## config.mk

```make
export PLATFORM = ihp-sg13g2
export DESIGN_NAME = id_hazard_sb
export DESIGN_NICKNAME = d
export VERILOG_FILES = /design/src/rtl/id_hazard_sb_pkg.sv /design/src/rtl/id_hazard_sb_fw_mux.sv /design/src/rtl/id_hazard_sb.sv
export SDC_FILE = /design/constraint.sdc
export NUM_CORES = 1
export LEC_CHECK = 0
export BUFFER_PORTS_ARGS = -buffer_cell sg13g2_buf_2
export CAP_MARGIN = 20
export CORE_MARGIN = 30
export CORE_UTILIZATION = 50
export CTS_CLUSTER_SIZE = 6
export DETAILED_ROUTE_END_ITERATION = 7
export PLACE_DENSITY = 0.77
export SETUP_SLACK_MARGIN = 0.1
export SLEW_MARGIN = 20
export SYNTH_ARGS = -nofsm -noshare
export SYNTH_HDL_FRONTEND = slang
export SYNTH_SLANG_ARGS = --single-unit
```

## constraint.sdc

```tcl
create_clock -name clk -period 1.7 [get_ports clk]
set_input_delay 0 -clock clk [delete_from_list [all_inputs] [get_ports clk]]
set_output_delay 0 -clock clk [all_outputs]
set_load 0.01 [all_outputs]
```

## src/rtl/id_hazard_sb_pkg.sv

```systemverilog
// Shared constants for the ID-stage hazard/forwarding unit: latency codes,
// the LONG marker and the architectural zero register/value.
package id_hazard_sb_pkg;

  localparam int unsigned XLEN_DEF          = 64;
  localparam int unsigned RF_ADDR_WIDTH_DEF = 5;
  localparam int unsigned LAT_W_DEF         = 3;

  // All-ones latency means "pending until writeback".
  localparam logic [LAT_W_DEF-1:0] LAT_LONG = '1;

  localparam logic [LAT_W_DEF-1:0] LAT_ALU  = 3'd0;
  localparam logic [LAT_W_DEF-1:0] LAT_LOAD = 3'd1;
  localparam logic [LAT_W_DEF-1:0] LAT_MUL  = 3'd3;
  localparam logic [LAT_W_DEF-1:0] LAT_DIV  = LAT_LONG;

  localparam logic [RF_ADDR_WIDTH_DEF-1:0] X0       = '0;
  localparam logic [XLEN_DEF-1:0]          ZEROWORD = '0;

endpackage

```

## src/rtl/id_hazard_sb_fw_mux.sv

```systemverilog
// Priority operand mux: x0 -> zero, else lowest-index matching forwarding
// channel, else register-file read data.
module id_hazard_sb_fw_mux
  import id_hazard_sb_pkg::*;
#(
  parameter int unsigned N_FW          = 3,
  parameter int unsigned XLEN          = 64,
  parameter int unsigned RF_ADDR_WIDTH = 5
) (
  input  logic [RF_ADDR_WIDTH-1:0]      addr_i,
  input  logic [N_FW-1:0]               fw_valid_i,
  input  logic [N_FW*RF_ADDR_WIDTH-1:0] fw_addr_i,
  input  logic [N_FW*XLEN-1:0]          fw_data_i,
  input  logic [XLEN-1:0]               rf_rdata_i,
  output logic [XLEN-1:0]               data_o
);

  // Scan from the oldest channel down so the youngest match is written last.
  always_comb begin
    data_o = rf_rdata_i;
    for (int i = N_FW - 1; i >= 0; i--) begin
      if (fw_valid_i[i] && (fw_addr_i[i*RF_ADDR_WIDTH +: RF_ADDR_WIDTH] == addr_i)) begin
        data_o = fw_data_i[i*XLEN +: XLEN];
      end
    end
    if (addr_i == RF_ADDR_WIDTH'(X0)) begin
      data_o = XLEN'(ZEROWORD);
    end
  end

endmodule

```

## src/rtl/id_hazard_sb.sv

```systemverilog
// ID-stage scoreboard and operand forwarding. Each architectural register
// carries a latency counter; a non-zero counter blocks readers (RAW), and a
// counter exceeding a new producer's latency blocks that writer (WAW).
// LONG (all-ones) counters hold until the matching writeback.
module id_hazard_sb
  import id_hazard_sb_pkg::*;
#(
  parameter int unsigned XLEN          = 64,
  parameter int unsigned RF_ADDR_WIDTH = 5,
  parameter int unsigned N_FW          = 3,
  parameter int unsigned LAT_W         = 3
) (
  input  logic                          clk,
  input  logic                          rst_n,
  input  logic                          id_valid,
  input  logic [RF_ADDR_WIDTH-1:0]      id_rs1_addr,
  input  logic [RF_ADDR_WIDTH-1:0]      id_rs2_addr,
  input  logic                          id_rs1_used,
  input  logic                          id_rs2_used,
  input  logic                          id_req_rf,
  input  logic [RF_ADDR_WIDTH-1:0]      id_rd_addr,
  input  logic [LAT_W-1:0]              id_lat,
  input  logic                          ex_ready,
  input  logic                          flush,
  input  logic                          wb_valid,
  input  logic [RF_ADDR_WIDTH-1:0]      wb_addr,
  input  logic [N_FW-1:0]               fw_valid,
  input  logic [N_FW*RF_ADDR_WIDTH-1:0] fw_addr,
  input  logic [N_FW*XLEN-1:0]          fw_data,
  input  logic [XLEN-1:0]               rf_rdata1,
  input  logic [XLEN-1:0]               rf_rdata2,
  output logic [XLEN-1:0]               id_rs1,
  output logic [XLEN-1:0]               id_rs2,
  output logic                          id_stall,
  output logic                          id_issue,
  output logic                          sb_busy
);

  localparam int unsigned NREG = 1 << RF_ADDR_WIDTH;
  localparam logic [LAT_W-1:0]         LONG    = '1;
  localparam logic [RF_ADDR_WIDTH-1:0] ADDR_X0 = RF_ADDR_WIDTH'(X0);

  logic [LAT_W-1:0] cnt_q [NREG];
  logic [LAT_W-1:0] cnt_d [NREG];

  logic raw1, raw2, waw;

  // Hazard detection against the registered counters; flush masks the stall
  // so a squashed instruction never holds the front end.
  always_comb begin
    raw1     = id_valid & id_rs1_used & (id_rs1_addr != ADDR_X0) & (cnt_q[id_rs1_addr] != '0);
    raw2     = id_valid & id_rs2_used & (id_rs2_addr != ADDR_X0) & (cnt_q[id_rs2_addr] != '0);
    waw      = id_valid & id_req_rf   & (id_rd_addr  != ADDR_X0) & (cnt_q[id_rd_addr] > id_lat);
    id_stall = (raw1 | raw2 | waw) & ~flush;
    id_issue = id_valid & ~id_stall & ex_ready & ~flush;
  end

  // Any outstanding producer keeps the scoreboard busy.
  always_comb begin
    sb_busy = 1'b0;
    for (int r = 1; r < NREG; r++) begin
      sb_busy = sb_busy | (cnt_q[r] != '0);
    end
  end

  // Counter next state: flush, then issue load, then LONG hold/wb clear,
  // then countdown. x0 is pinned to zero.
  always_comb begin
    for (int r = 0; r < NREG; r++) begin
      cnt_d[r] = cnt_q[r];
      if (r == 0) begin
        cnt_d[r] = '0;
      end else if (flush) begin
        cnt_d[r] = '0;
      end else if (id_issue && id_req_rf && (id_rd_addr == RF_ADDR_WIDTH'(r))) begin
        cnt_d[r] = id_lat;
      end else if (cnt_q[r] == LONG) begin
        if (wb_valid && (wb_addr == RF_ADDR_WIDTH'(r))) begin
          cnt_d[r] = '0;
        end
      end else if (cnt_q[r] != '0) begin
        cnt_d[r] = cnt_q[r] - 1'b1;
      end
    end
  end

  // Counter array register with asynchronous clear.
  always_ff @(posedge clk or negedge rst_n) begin
    if (!rst_n) begin
      for (int r = 0; r < NREG; r++) begin
        cnt_q[r] <= '0;
      end
    end else begin
      for (int r = 0; r < NREG; r++) begin
        cnt_q[r] <= cnt_d[r];
      end
    end
  end

  id_hazard_sb_fw_mux #(
    .N_FW          (N_FW),
    .XLEN          (XLEN),
    .RF_ADDR_WIDTH (RF_ADDR_WIDTH)
  ) u_fw_rs1 (
    .addr_i     (id_rs1_addr),
    .fw_valid_i (fw_valid),
    .fw_addr_i  (fw_addr),
    .fw_data_i  (fw_data),
    .rf_rdata_i (rf_rdata1),
    .data_o     (id_rs1)
  );

  id_hazard_sb_fw_mux #(
    .N_FW          (N_FW),
    .XLEN          (XLEN),
    .RF_ADDR_WIDTH (RF_ADDR_WIDTH)
  ) u_fw_rs2 (
    .addr_i     (id_rs2_addr),
    .fw_valid_i (fw_valid),
    .fw_addr_i  (fw_addr),
    .fw_data_i  (fw_data),
    .rf_rdata_i (rf_rdata2),
    .data_o     (id_rs2)
  );

endmodule

```

# Word level (Yosys, flattened, before mapping)
# Cells that the tools add are included.
# W data, S select, Z words.
op_classes:
  add_sub_neg: 31
  order_cmp: 4
  eq_ne: 130
  mux: 172
  bitwise_logic: 50
  n_reduce_logical: 169
ops:
  columns: ["op", "n"]
  rows:
  - ["$mux W64", 8]
  - ["$mux W3", 161]
  - ["$eq A5 B5 Y1 const B", 32]
  - ["$ne A4 B3 Y1 const B", 31]
  - ["$reduce_bool A4 Y1", 31]
  - ["$reduce_bool A3 Y1", 33]
  - ["$eq A3 B3 Y1 const B", 31]
  - ["$sub A3 B1 Y3 const B", 31]
  - ["$eq A5 B4 Y1 const B", 16]
  - ["$logic_and A1 B1 Y1", 69]
  - ["$reduce_and A2 Y1", 31]
  - ["$bmux W3 S5", 3]
  - ["$eq A5 B3 Y1 const B", 8]
  - ["$or A1 B1 Y1", 32]
  - ["$eq A5 B5 Y1", 6]
  - ["$eq A5 B2 Y1 const B", 4]
  - ["$ge A6 B6 Y1 const B", 3]
  - ["$not A5 Y6", 3]
  - ["$reduce_bool A5 Y1", 3]
  - ["$and A1 B1 Y1", 13]
  - ["$eq A5 B1 Y1 const B", 2]
  - ["$logic_not A5 Y1", 2]
  - ["$gt A3 B3 Y1", 1]
  - ["$not A1 Y1", 2]
totals:
  reg_bits: 93
  inputBits: 370
  out_inout_bits: 131
  wordCells: 587

# Longest topological paths before layout
# Gate-level depths: netlist of the first run.
logic_depth:
  word_depth: 31
  depth_mapped: 13
  mapped_depth_nobuf: 8

# Cells and area by module
# Synthesis of the first run repeated with hierarchy kept, for this count alone.
hier_totals:
  hier_cells: 1888
  area_unflattened_um2: 24231.0
by_module_without_submodules:
  columns: ["mod", "instances", "cells_per_inst", "area_each_um2", "seq_area_each_um2"]
  rows:
  - ["id_hazard_sb", 1, 996, 14897.7, 4556.0]
  - ["id_hazard_sb_fw_mux", 2, 446, 4666.6, 0.0]

# Least setup slack after synthesis of the first run
# No wires, ideal clock.
synth_timing:
  kind: "register to register"
  from: "reg cnt_q[52] (netlist bit)"
  to: "reg cnt_q[24] (netlist bit)"
  setup_time_ns: 0.123
  arrival_time_ns: 1.551
  required_ns: 1.577
  setup_slack_ns: 0.026
  stages_incl_launch_ff: 13
  path_buffers: 4
  synth_period_minus_slack_ns: 1.674
  cell_sequence: "dfrbpq_1 > buf_16 > nor3_2 > nor2b_1 > a21oi_1 > mux4_1 > a221oi_1 > buf_8 > nand2_2 > buf_8 > buf_16 > nor3_2 > mux2_1"
synth_between:
  elab_chain_len: 16
  word_cells_on_any_way: 29
  classes_between: "order compare: 1; eq/ne: 1; mux: 11; bitwise: 10; reduce/logical: 6"
synth_rtl:
  columns: ["element", "line_no", "source"]
  rows:
  - ["start, declared", "id_hazard_sb.sv:43", "logic [LAT_W-1:0] cnt_q [NREG];"]
  - ["start signal, assigned by index", "id_hazard_sb.sv:95", "cnt_q[r] <= cnt_d[r];"]
  - ["branches (longest 6 deep; another with $gt A3 B3 Y1)", null, null]
  - ["$or A1 B1 Y1 *", "id_hazard_sb.sv:54", "id_stall = (raw1 | raw2 | waw) & ~flush;"]
  - ["$and A1 B1 Y1 *", "id_hazard_sb.sv:54", null]
  - ["$not A1 Y1 *", "id_hazard_sb.sv:55", "id_issue = id_valid & ~id_stall & ex_ready & ~flush;"]
  - ["$and A1 B1 Y1 * (3 in series)", "id_hazard_sb.sv:55", null]
  - ["$logic_and A1 B1 Y1 * (2 in series)", "id_hazard_sb.sv:75", "end else if (id_issue && id_req_rf && (id_rd_addr == RF_ADDR_WIDTH'(r))) begin"]
  - ["$ne A4 B3 Y1 (no source line) (tied with other cells)", null, null]
  - ["$reduce_and A2 Y1 (no source line) or $mux W3 (tied branches)", null, null]
# Mark *: on every way between the ends. The select of a mux whose other input is x is not followed.
# A chain may end at the register's enable or synchronous reset.

# Worst setup path after layout of the first run
layout_timing:
  from: "reg cnt_q[6] (netlist bit)"
  to: "out id_stall"
layout_between:
  elab_chain_len: 8
  word_cells_on_any_way: 18
  classes_between: "order compare: 1; mux: 9; bitwise: 6; reduce/logical: 2"
layout_rtl:
  columns: ["element", "line_no", "source"]
  rows:
  - ["branches (longest 6 deep; another with $gt A3 B3 Y1)", null, null]
  - ["$or A1 B1 Y1 *", "id_hazard_sb.sv:54", null]
  - ["$and A1 B1 Y1 *", "id_hazard_sb.sv:54", null]
  - ["end, declared", "id_hazard_sb.sv:34", "output logic id_stall,"]
# Marked as above.

==> results.json, run 1 <==
{
  "fin_area_um2": 31800,
  "layout-drive-gt1-share_pct": 28.7,
  "num_io_pins": 501,
  "drv_slew": 0,
  "grt_pass1_wl_mm": 132,
  "endpoint_kind": "output port",
  "clk_latency_ns": 0.31,
  "fin_util_pct": 63.1,
  "die-area_um2": 81900,
  "dr.pass1.iters": 5,
  "largest_reg_flops": 93,
  "finalSetupViolCount": 95,
  "status": "finished, violations left",
  "yosys_most_used_dff": "dfrbpq_1",
  "start_util_pct": 50.9,
  "slowest_delay_ns": 0.22,
  "synth_top_area_share_pct": 17.8,
  "clockBufferDepth": 2,
  "regMostFlops": "cnt_q",
  "cts_sinks": 93,
  "synth.distinct_cells": 38,
  "core_area_um2": 50300,
  "rows": 59,
  "via_count": 17500,
  "place_congestion": 0.733,
  "rr_startpoint": "cnt_q[3]",
  "drcViolationCount": 0,
  "die_h_um": 286,
  "drv_fanout": 1,
  "synth.avg_cell_area_um2": 12.9,
  "synth_cells": 1984,
  "r2r_end": "cnt_q[71]",
  "yosysTopAreaCell": "dfrbpq_1",
  "seq_area_frac_synth_pct": 17.8,
  "grt-ovfl-total": 0,
  "multiInputGateArea_um2": 17100,
  "irDropWorstVdd_uv": 4410,
  "post-route-period-util_pct": 110,
  "worst_pin_slew_ns": 0.545,
  "cts_made_buffers": 17,
  "synth_most_common_cell": "nor2_1",
  "diodes": 0,
  "area_delta_synth_final_pct": 24.1,
  "drtIter0Drc": 1478,
  "r2r_slack_ns": -0.17,
  "synth_top_cells_by_count": "456 x nor2_1, 234 x mux2_1, 198 x a21oi_1, 185 x nor3_1",
  "worstPathArrival_ns": 1.88,
  "wire_per_inst_um": 36.2,
  "rr_worst_depth": 11,
  "grt_pass1_vias": 16700,
  "final_cells": 2649,
  "skew_ns": 0.0226,
  "clockRootBuffer": "buf_8",
  "crit_chain": "nor3_2 > buf_2 > mux4_1 > mux4_1 > nand2_1 > nand4_1 > nand2_2 > buf_8 > a21oi_2 > buf_1 > nor2_2 > buf_2",
  "powerDensity_nw_per_um2": 218,
  "cap_violations": 0,
  "synthTopCellsByArea": "dfrbpq_1 18%, mux2_1 17%, nor2_1 13%, a21oi_1 7.0%, nor3_1 6.6%",
  "slew_headroom_pct": 78.3,
  "dp_hpwl_mm": 82.4,
  "finalNetCount": 3006,
  "drt-total-wl_mm": 95.8,
  "dp.cells": 2589,
  "h-tree-depth": 4,
  "fin_ws_ns": -0.177,
  "violations": "max-fanout violations, negative setup slack",
  "cp_slowest_cell": "mux4_1",
  "ys_ff_latch": 93,
  "io_buffers": 500,
  "path_class": "flop to output port",
  "largest_registers": "cnt_q (93)",
  "cts_tree": "built",
  "crit_end": "id_stall",
  "worstSetupStartpointType": "flop",
  "min_path_type": "input pin to flop",
  "rsz0062_at_grt": "yes",
  "finalCriticalPeriod_ns": 1.88,
  "yosysWarningCount": 1,
  "die_w_um": 286,
  "num-fill-cells": 2673,
  "cp-startpoint": "cnt_q[6]",
  "viasPerCell": 6.61,
  "netlist_area_um2": 25600,
  "cp.required_ns": 1.70,
  "ff_latch_area_um2": 4590,
  "synth_fp_nets": 2354,
  "antenna_found_initial": 0,
  "finalHoldViolCount": 0,
  "worstPathMaxFanout": 4,
  "track_usage_pct": 14.4,
  "clkSlewWorstSetupHoldPaths_ns": 0.03,
  "ant_nets": 0,
  "fmax_mhz": 533,
  "grt_max_degree": 17,
  "tap_cells": 0,
  "place_area_um2": 30000,
  "p_leak_uw": 1.39
}
worst min path at each step:
| stage | slack, ns | end | cells after the start | start |
|---|---|---|---|---|
| global placement | 0.24 | id_rs2[57] | 4 | fw_data[57] |
| CTS | 0.02 | cnt_q[15] | 3 | flush |
| floorplan | 0.1 | cnt_q[0] | 0 | rst_n |
| detailed placement | 0.24 | id_rs1[7] | 4 | fw_data[7] |
| finish | 0.05 | cnt_q[15] | 3 | flush |
| global route | 0.06 | cnt_q[15] | 3 | flush |
worst max-delay path: cells and delay by family, from the launching register on:
| family | cells | cell delay [ns] |
|---|---|---|
| simple gates | 5 | 0.52 |
| flops | 1 | 0.20 |
| buf+inv | 4 | 0.38 |
| mux | 2 | 0.42 |
| compound gates | 1 | 0.04 |
per-stage QoR:
stage               hold slack, ns  total power [uW]  worst slack, ns  TNS, ns
floorplan                   0.0970              3840           0.0540        0
global placement             0.239              4610          -0.0309   -0.588
detailed placement           0.242              4640           -0.120    -4.86
CTS                         0.0217              6870           -0.151    -7.33
global route                0.0576              7120           -0.248   -16.55
finish                      0.0474              6920           -0.177   -11.31
where the power goes:
group          total, uW  switching, uW  internal, uW
logic               1740            908           833
clock network       2210            717          1490
registers           2960          0.854          2960
cell families after synthesis:
group	Yosys count	synth area share, %
DFF	93	17.8
xor gates and xnor gates	30	1.70
muxes	268	21.6
and+or+nand+nor	962	32.4
AOI/OAI and AO/OA	286	10.7
buffers and inverters	345	15.7
cell type report:
| cell class | instances | area share, % |
|---|---|---|
| repair buffers | 902 | 27.7 |
| clock inverters | 3 | 0.0514 |
| inverters | 76 | 1.33 |
| flip-flops and latches | 93 | 14.5 |
| multi-input cells | 1546 | 53.8 |
| clock buffers | 29 | 2.63 |
metal layers:
metal   up-vias  part of all wire [%]  global-route usage [%]  wire length, um
Metal2     8178                    45                    33.5            42800
Metal4       36                   8.9                    1.74             8550
Metal5        -                  0.53                   0.198              506
Metal1     8195                     -                       -                -
Metal3     1111                    46                    23.5            43900
what timing repair did:
action / CTS / global route
setup buffers: 13 / 10
endpoints found under the setup margin: 132 / 220
pin swaps: 34 / 17
gates resized for setup: 68 / 46
hold buffers: 5 / 0
endpoints found under the hold margin: 9 / 0
placed cells by master (no fill, tap or decap), types with 64 or more instances in the layout:
cell type,Yosys,final
mux2_1,234,234
nand3_1,78,78
buf_1,93,265
nand2_1,64,64
inv_1,74,77
buf_2,51,564
nor3_1,185,182
a21oi_1,198,196
dfrbpq_1,93,73
nor2_1,456,455
Note: power is estimated with default switching activity, not from simulation.
==> inputs of run 2 (changes only) <==
==> constraint.sdc (replaced) <==
create_clock -name clk -period 1.7 [get_ports clk]
set_input_delay 0.34 -clock clk [delete_from_list [all_inputs] [get_ports clk]]
set_output_delay 0.34 -clock clk [all_outputs]
set_load 0.01 [all_outputs]
==> run 2 against run 1 <==
The run still ends with max-fanout violations, negative setup slack unresolved; critical path depth up 1; clock power is 5% lower; sequential share of layout area is 2.9 points lower; critical endpoint is now id_rs1[11]; largest cell class unchanged; largest power group unchanged.
==> results.json, run 2 (synthesized netlist as in run 1, its figures left out) <==
{
  "rr_worst_depth": 14,
  "finalSetupTns_ns": -86.72,
  "drtIter0Drc": 2601,
  "switching_share_pct": 26.2,
  "worstSetupStartpointType": "input pin",
  "dp.cells": 2697,
  "antenna_found_initial": 0,
  "fin_ws_ns": -0.551,
  "grt-ovfl-total": 0,
  "min_path_type": "input pin to flop",
  "clkPwrFrac_pct": 27.9,
  "final_cells": 2800,
  "finalCriticalPeriod_ns": 2.25,
  "ff_latch_area_um2": 4560,
  "final_cell_mix": "559 x buf_2, 283 x nor2_2, 272 x buf_1, 234 x mux2_1, 174 x nor2_1",
  "dp_hpwl_mm": 83.6,
  "power.total_uw": 7540,
  "cts_sinks": 93,
  "die_h_um": 286,
  "drv_slew": 0,
  "rsz0062_at_grt": "yes",
  "crit_cells": 13,
  "die_w_um": 286,
  "whs_path_depth": 2,
  "wl_metal3_mm": 51.4,
  "finalSetupViolCount": 224,
  "drt-total-wl_mm": 126,
  "path_class": "input pin to output port",
  "place_congestion": 0.702,
  "cap_violations": 0,
  "wl_metal2_mm": 50.2,
  "clkSlewWorstSetupHoldPaths_ns": 0.03,
  "wl_metal4_mm": 22.7,
  "num-fill-cells": 1517,
  "path_delay_family": "simple AND/OR/NAND/NOR gates",
  "die-area_um2": 81900,
  "crit_path_frequent_cell": "buf_16",
  "seqPwrFrac_pct": 39.3,
  "num_io_pins": 501,
  "grt_pass1_vias": 17700,
  "largest_reg_flops": 93,
  "dr.pass1.iters": 5,
  "violations": "max-fanout violations, negative setup slack",
  "clk_latency_ns": 0.31,
  "multiInputGateArea_um2": 19600,
  "switching_power_uw": 1970,
  "area_delta_synth_final_pct": 54.4,
  "fmax_mhz": 444,
  "crit_buf_inv": 5,
  "cts.hold.buffers_added": 0,
  "viasPerCell": 7.53,
  "worstPathMaxFanout": 8,
  "regMostFlops": "cnt_q",
  "skew_ns": 0.0205,
  "p_leak_uw": 1.23,
  "clockBufferDepth": 2,
  "wire_per_inst_um": 45.0,
  "cp.required_ns": 1.36,
  "drv_fanout": 1,
  "largest_registers": "cnt_q (93)",
  "grt_max_degree": 17,
  "worst_pin_slew_ns": 0.261,
  "cts_tree": "built",
  "crit_chain": "buf_16 > xor2_1 > nor4_2 > and3_2 > buf_16 > buf_16 > buf_2 > mux2_1 > nor2_2 > nor3_2 > a21oi_2 > nor2_1 > buf_2",
  "intPower_uw": 5560,
  "pwr-share-comb_pct": 32.8,
  "rows": 59,
  "io_buffers": 500,
  "grt_pass1_wl_mm": 147,
  "final_common_cell": "buf_2",
  "post-route-period-util_pct": 132,
  "slowest_delay_ns": 0.23,
  "start_util_pct": 50.9,
  "drcViolationCount": 0,
  "via_count": 21100,
  "finalNetCount": 3169,
  "powerDensity_nw_per_um2": 191,
  "irDropWorstVdd_uv": 5730,
  "clockRootBuffer": "buf_8",
  "slew_headroom_pct": 89.6,
  "h-tree-depth": 4,
  "status": "finished, violations left",
  "diodes": 0,
  "cp_slowest_cell": "and3_2",
  "cts_made_buffers": 17,
  "tap_cells": 0,
  "endpoint_kind": "output port",
  "ant_nets": 0,
  "layout-drive-gt1-share_pct": 50.0,
  "worstPathArrival_ns": 1.91,
  "finalHoldViolCount": 0,
  "core_area_um2": 50300,
  "track_usage_pct": 16.2
}
## run 2: cell types whose count changed in the layout (fill, tap and decap cells not counted), moves of 76 or more
cell / delta
buf_8: +84
a21oi_2: +102
buf_16: +76
nor2_1: -281
nor3_1: -121
nor3_2: +121
nor2_2: +281
a21oi_1: -102
## run 2: final cells by class
cell class / instances / share of cell area [%]
Clock buffer: 17 / 1.90
Clock inverter: 3 / 0.0413
Inverter: 76 / 1.08
Multi-Input combinational cell: 1546 / 49.6
Sequential cell: 93 / 11.5
Timing Repair Buffer: 1065 / 35.8
## run 2: power by group through the flow
stage / registers, uW / logic (uW) / clock network (uW)
after global placement: 2990 / 1720 / 0
after CTS: 2960 / 2010 / 2100
after global routing: 2960 / 2530 / 2200
final: 2960 / 2470 / 2100
after floorplan: 2990 / 906 / 0
after detailed placement: 2990 / 1750 / 0
## run 2: per-layer routing
layer / GRT usage, % / vias to the layer above / part of all wire [%]
Metal5: 0.0800 / - / 1.4
Metal2: 37.6 / 9823 / 40
Metal1: - / 8522 / -
Metal4: 3.75 / 191 / 18
Metal3: 24.8 / 2537 / 41
## run 2: what timing repair did
item / 4_1_cts / 5_1_grt
pin swaps: 129 / 144
endpoints found under the setup margin: 224 / 224
resized for setup: 478 / 344
setup buffers: 44 / 39
## run 2: final timing paths
check / from / slack (ns) / to
max in group asynchronous: rst_n / 0.92 / cnt_q[82]
worst max register to register: cnt_q[34] / -0.43 / cnt_q[32]
worst max-delay path: id_rs1_addr[1] / -0.55 / id_rs1[11]
worst min register to register: cnt_q[20] / 0.52 / cnt_q[20]
worst min-delay path: id_lat[2] / 0.29 / cnt_q[11]
min in group asynchronous: rst_n / 0.31 / cnt_q[21]
## run 2: through the flow
| step | hold slack [ns] | setup slack (ns) | instance area (um^2) | util [%] |
|---|---|---|---|---|
| 6_report | 0.286 | -0.551 | 39500 | 78.5 |
| 5_1_grt | 0.245 | -0.655 | 39500 | 78.5 |
| 4_1_cts | 0.272 | -0.377 | 36700 | 72.9 |
| 3_5_place_dp | 0.494 | -0.557 | 32000 | 63.6 |
| 3_3_place_gp | 0.488 | -0.440 | 32000 | 63.6 |
| 2_1_floorplan | 0.435 | -0.233 | 26400 | - |
## run 2: worst reg2reg max path: cells and delay by family, from the launching register on
kind	cells	stage delay [ns]
multiplexers	3	0.63
AND/OR/NAND/NOR	4	0.53
flip-flops	1	0.20
buffers and inverters	6	0.53
AO/OA/AOI/OAI	1	0.11
==> inputs of run 3 (changes only) <==
--- a/config.mk
+++ b/config.mk
@@ -5,13 +5,14 @@
 export SDC_FILE = /design/constraint.sdc
 export NUM_CORES = 1
 export LEC_CHECK = 0
-export BUFFER_PORTS_ARGS = -buffer_cell sg13g2_buf_2
+export BUFFER_PORTS_ARGS = -buffer_cell sg13g2_buf_1
 export CAP_MARGIN = 20
+export CORE_ASPECT_RATIO = 1.75
 export CORE_MARGIN = 30
-export CORE_UTILIZATION = 50
+export CORE_UTILIZATION = 45
 export CTS_CLUSTER_SIZE = 6
 export DETAILED_ROUTE_END_ITERATION = 7
-export PLACE_DENSITY = 0.77
+export PLACE_DENSITY = 0.7
 export SETUP_SLACK_MARGIN = 0.1
 export SLEW_MARGIN = 20
 export SYNTH_ARGS = -nofsm -noshare
==> run 3 against run 2 <==
The flow still finishes with violations (max-fanout violations, negative setup slack); register-to-register slack better by 0.11 ns; critical path depth decreased by 1; cell count grew 1.1%; final area down 0.11%; first-iteration DRC count down 1.0%; largest power group unchanged; highest routed layer unchanged.
==> results.json, run 3 (synthesized netlist as in run 1, its figures left out) <==
{
  "finalNetCount": 3201,
  "cp.required_ns": 1.36,
  "dp_hpwl_mm": 85.7,
  "largest_registers": "cnt_q (93)",
  "num-fill-cells": 2286,
  "worst_pin_slew_ns": 0.327,
  "dr.pass1.iters": 5,
  "path_class": "input pin to output port",
  "cp_slowest_cell": "nor4_2",
  "skew_ns": 0.00922,
  "antenna_found_initial": 1,
  "area_delta_synth_final_pct": 54.2,
  "final_cells": 2832,
  "io_buffers": 500,
  "layout-drive-gt1-share_pct": 36.6,
  "h-tree-depth": 4,
  "slowest_delay_ns": 0.22,
  "whs_ns": 0.424,
  "start_util_pct": 45.3,
  "rr_startpoint": "cnt_q[42]",
  "regMostFlops": "cnt_q",
  "finalSetupViolCount": 224,
  "die_w_um": 240,
  "clockBufferDepth": 2,
  "cts.hold.buffers_added": 0,
  "slew_headroom_pct": 87.0,
  "fmax_mhz": 461,
  "crit_buf_inv": 5,
  "powerDensity_nw_per_um2": 189,
  "track_usage_pct": 14.8,
  "diodes": 0,
  "tap_cells": 0,
  "drtIter0Drc": 2574,
  "post-route-period-util_pct": 128,
  "finalCriticalPeriod_ns": 2.17,
  "drv_slew": 0,
  "cts_sinks": 93,
  "path_delay_family": "simple AND/OR/NAND/NOR gates",
  "top_layer": "Metal5",
  "cts_made_buffers": 17,
  "p_leak_uw": 1.55,
  "grt_pass1_wl_mm": 148,
  "status": "finished, violations left",
  "worstPathMaxFanout": 8,
  "dp_slack_ns": -0.712,
  "grt-ovfl-total": 0,
  "wl_metal4_mm": 21.4,
  "worstSetupStartpointType": "input pin",
  "wire_per_inst_um": 43.0,
  "dp.cells": 2733,
  "drcViolationCount": 0,
  "clockRootBuffer": "buf_16",
  "wl_metal2_mm": 50.7,
  "worstPathArrival_ns": 1.83,
  "finalHoldViolCount": 0,
  "cp-startpoint": "fw_addr[9]",
  "viasPerCell": 7.35,
  "num_io_pins": 501,
  "rows": 83,
  "place_congestion": 0.708,
  "clkSlewWorstSetupHoldPaths_ns": 0.02,
  "grt_pass1_vias": 17500,
  "cap_violations": 0,
  "ant_nets": 0,
  "grt_max_degree": 17,
  "violations": "max-fanout violations, negative setup slack",
  "die-area_um2": 90200,
  "drt-total-wl_mm": 122,
  "fin_util_pct": 69.9,
  "wl_metal3_mm": 48.0,
  "clk_latency_ns": 0.23,
  "irDropWorstVdd_uv": 5170,
  "fin_ws_ns": -0.468,
  "die_h_um": 375,
  "final_cell_mix": "636 x buf_1, 269 x nor2_2, 233 x mux2_1, 203 x buf_2, 188 x nor2_1",
  "hold_start": "id_lat[2]",
  "min_path_type": "input pin to flop",
  "cts_tree": "built",
  "crit_chain": "buf_1 > xor2_1 > nor4_2 > and3_1 > buf_8 > buf_2 > buf_8 > nor2_2 > nor3_1 > a21oi_1 > nor2_1 > buf_2",
  "largest_reg_flops": 93,
  "final_common_cell": "buf_1",
  "core_area_um2": 56500,
  "drv_fanout": 1,
  "endpoint_kind": "output port",
  "power.total_uw": 7470,
  "via_count": 20800,
  "rsz0062_at_grt": "yes"
}
==> run 3: cell types whose count changed in the layout (fill, tap and decap cells not counted), moves of 5 or more <==
cell     change
buf_1      +364
nor3_1       +8
nor2_2      -14
buf_8        +8
buf_16       +9
a21oi_1      +5
buf_4        +7
nor2_1      +14
nor3_2       -8
a21oi_2      -5
buf_2      -356
==> run 3: where the power goes <==
group	internal, uW	switching, uW
registers	2970	0.766
clock network	1450	676
logic	1120	1250
total	5540	1930
==> run 3: worst reg2reg max path, delay by kind of cell (launching register included) <==
kind | cells | stage delay [ns]
flip-flops | 1 | 0.19
buffers and inverters | 5 | 0.50
multiplexers | 3 | 0.62
AND/OR/NAND/NOR | 3 | 0.39
AO/OA/AOI/OAI | 2 | 0.22
==> run 3: cell type report <==
type / instances / area (um^2) / area share [%]
clock inverter: 3 / 16.3 / 0.0414
inverter: 76 / 428 / 1.09
clock buffer: 17 / 771 / 1.95
timing repair buffer: 1097 / 14200 / 36.1
sequential: 93 / 4560 / 11.6
multi-input combinational: 1546 / 19400 / 49.3
==> run 3: routing by layer <==
metal | GRT usage (%) | up-vias
Metal1 | - | 8604
Metal2 | 36.3 | 9704
Metal3 | 21.3 | 2344
Metal4 | 3.48 | 162
Metal5 | 0.0459 | -
==> run 3: path summary, 6_finish.rpt <==
| check | endpoint | slack [ns] | cells after the start |
|---|---|---|---|
| worst min register to register | cnt_q[89] | 0.51 | 4 |
| worst min-delay path | cnt_q[11] | 0.42 | 2 |
| max in group asynchronous | cnt_q[71] | 0.70 | 3 |
| worst max-delay path | id_rs1[19] | -0.47 | 12 |
| min in group asynchronous | cnt_q[32] | 0.58 | 1 |
| worst max register to register | cnt_q[60] | -0.32 | 13 |
==> run 3: what timing repair did <==
action / in CTS / in global routing
pin swaps: 104 / 145
setup buffers: 36 / 43
gates resized for setup: 520 / 422
endpoints found under the hold margin: 0 / 0
setup endpoints to repair: 224 / 224
==> run 3: stage by stage <==
step | TNS (ns) | area, um^2
final | -66.10 | 39500
after global routing | -84.95 | 39500
after CTS | -55.79 | 36200
after detailed placement | -97.69 | 31700
after global placement | -82.85 | 31700
after floorplan | -11.08 | 26400
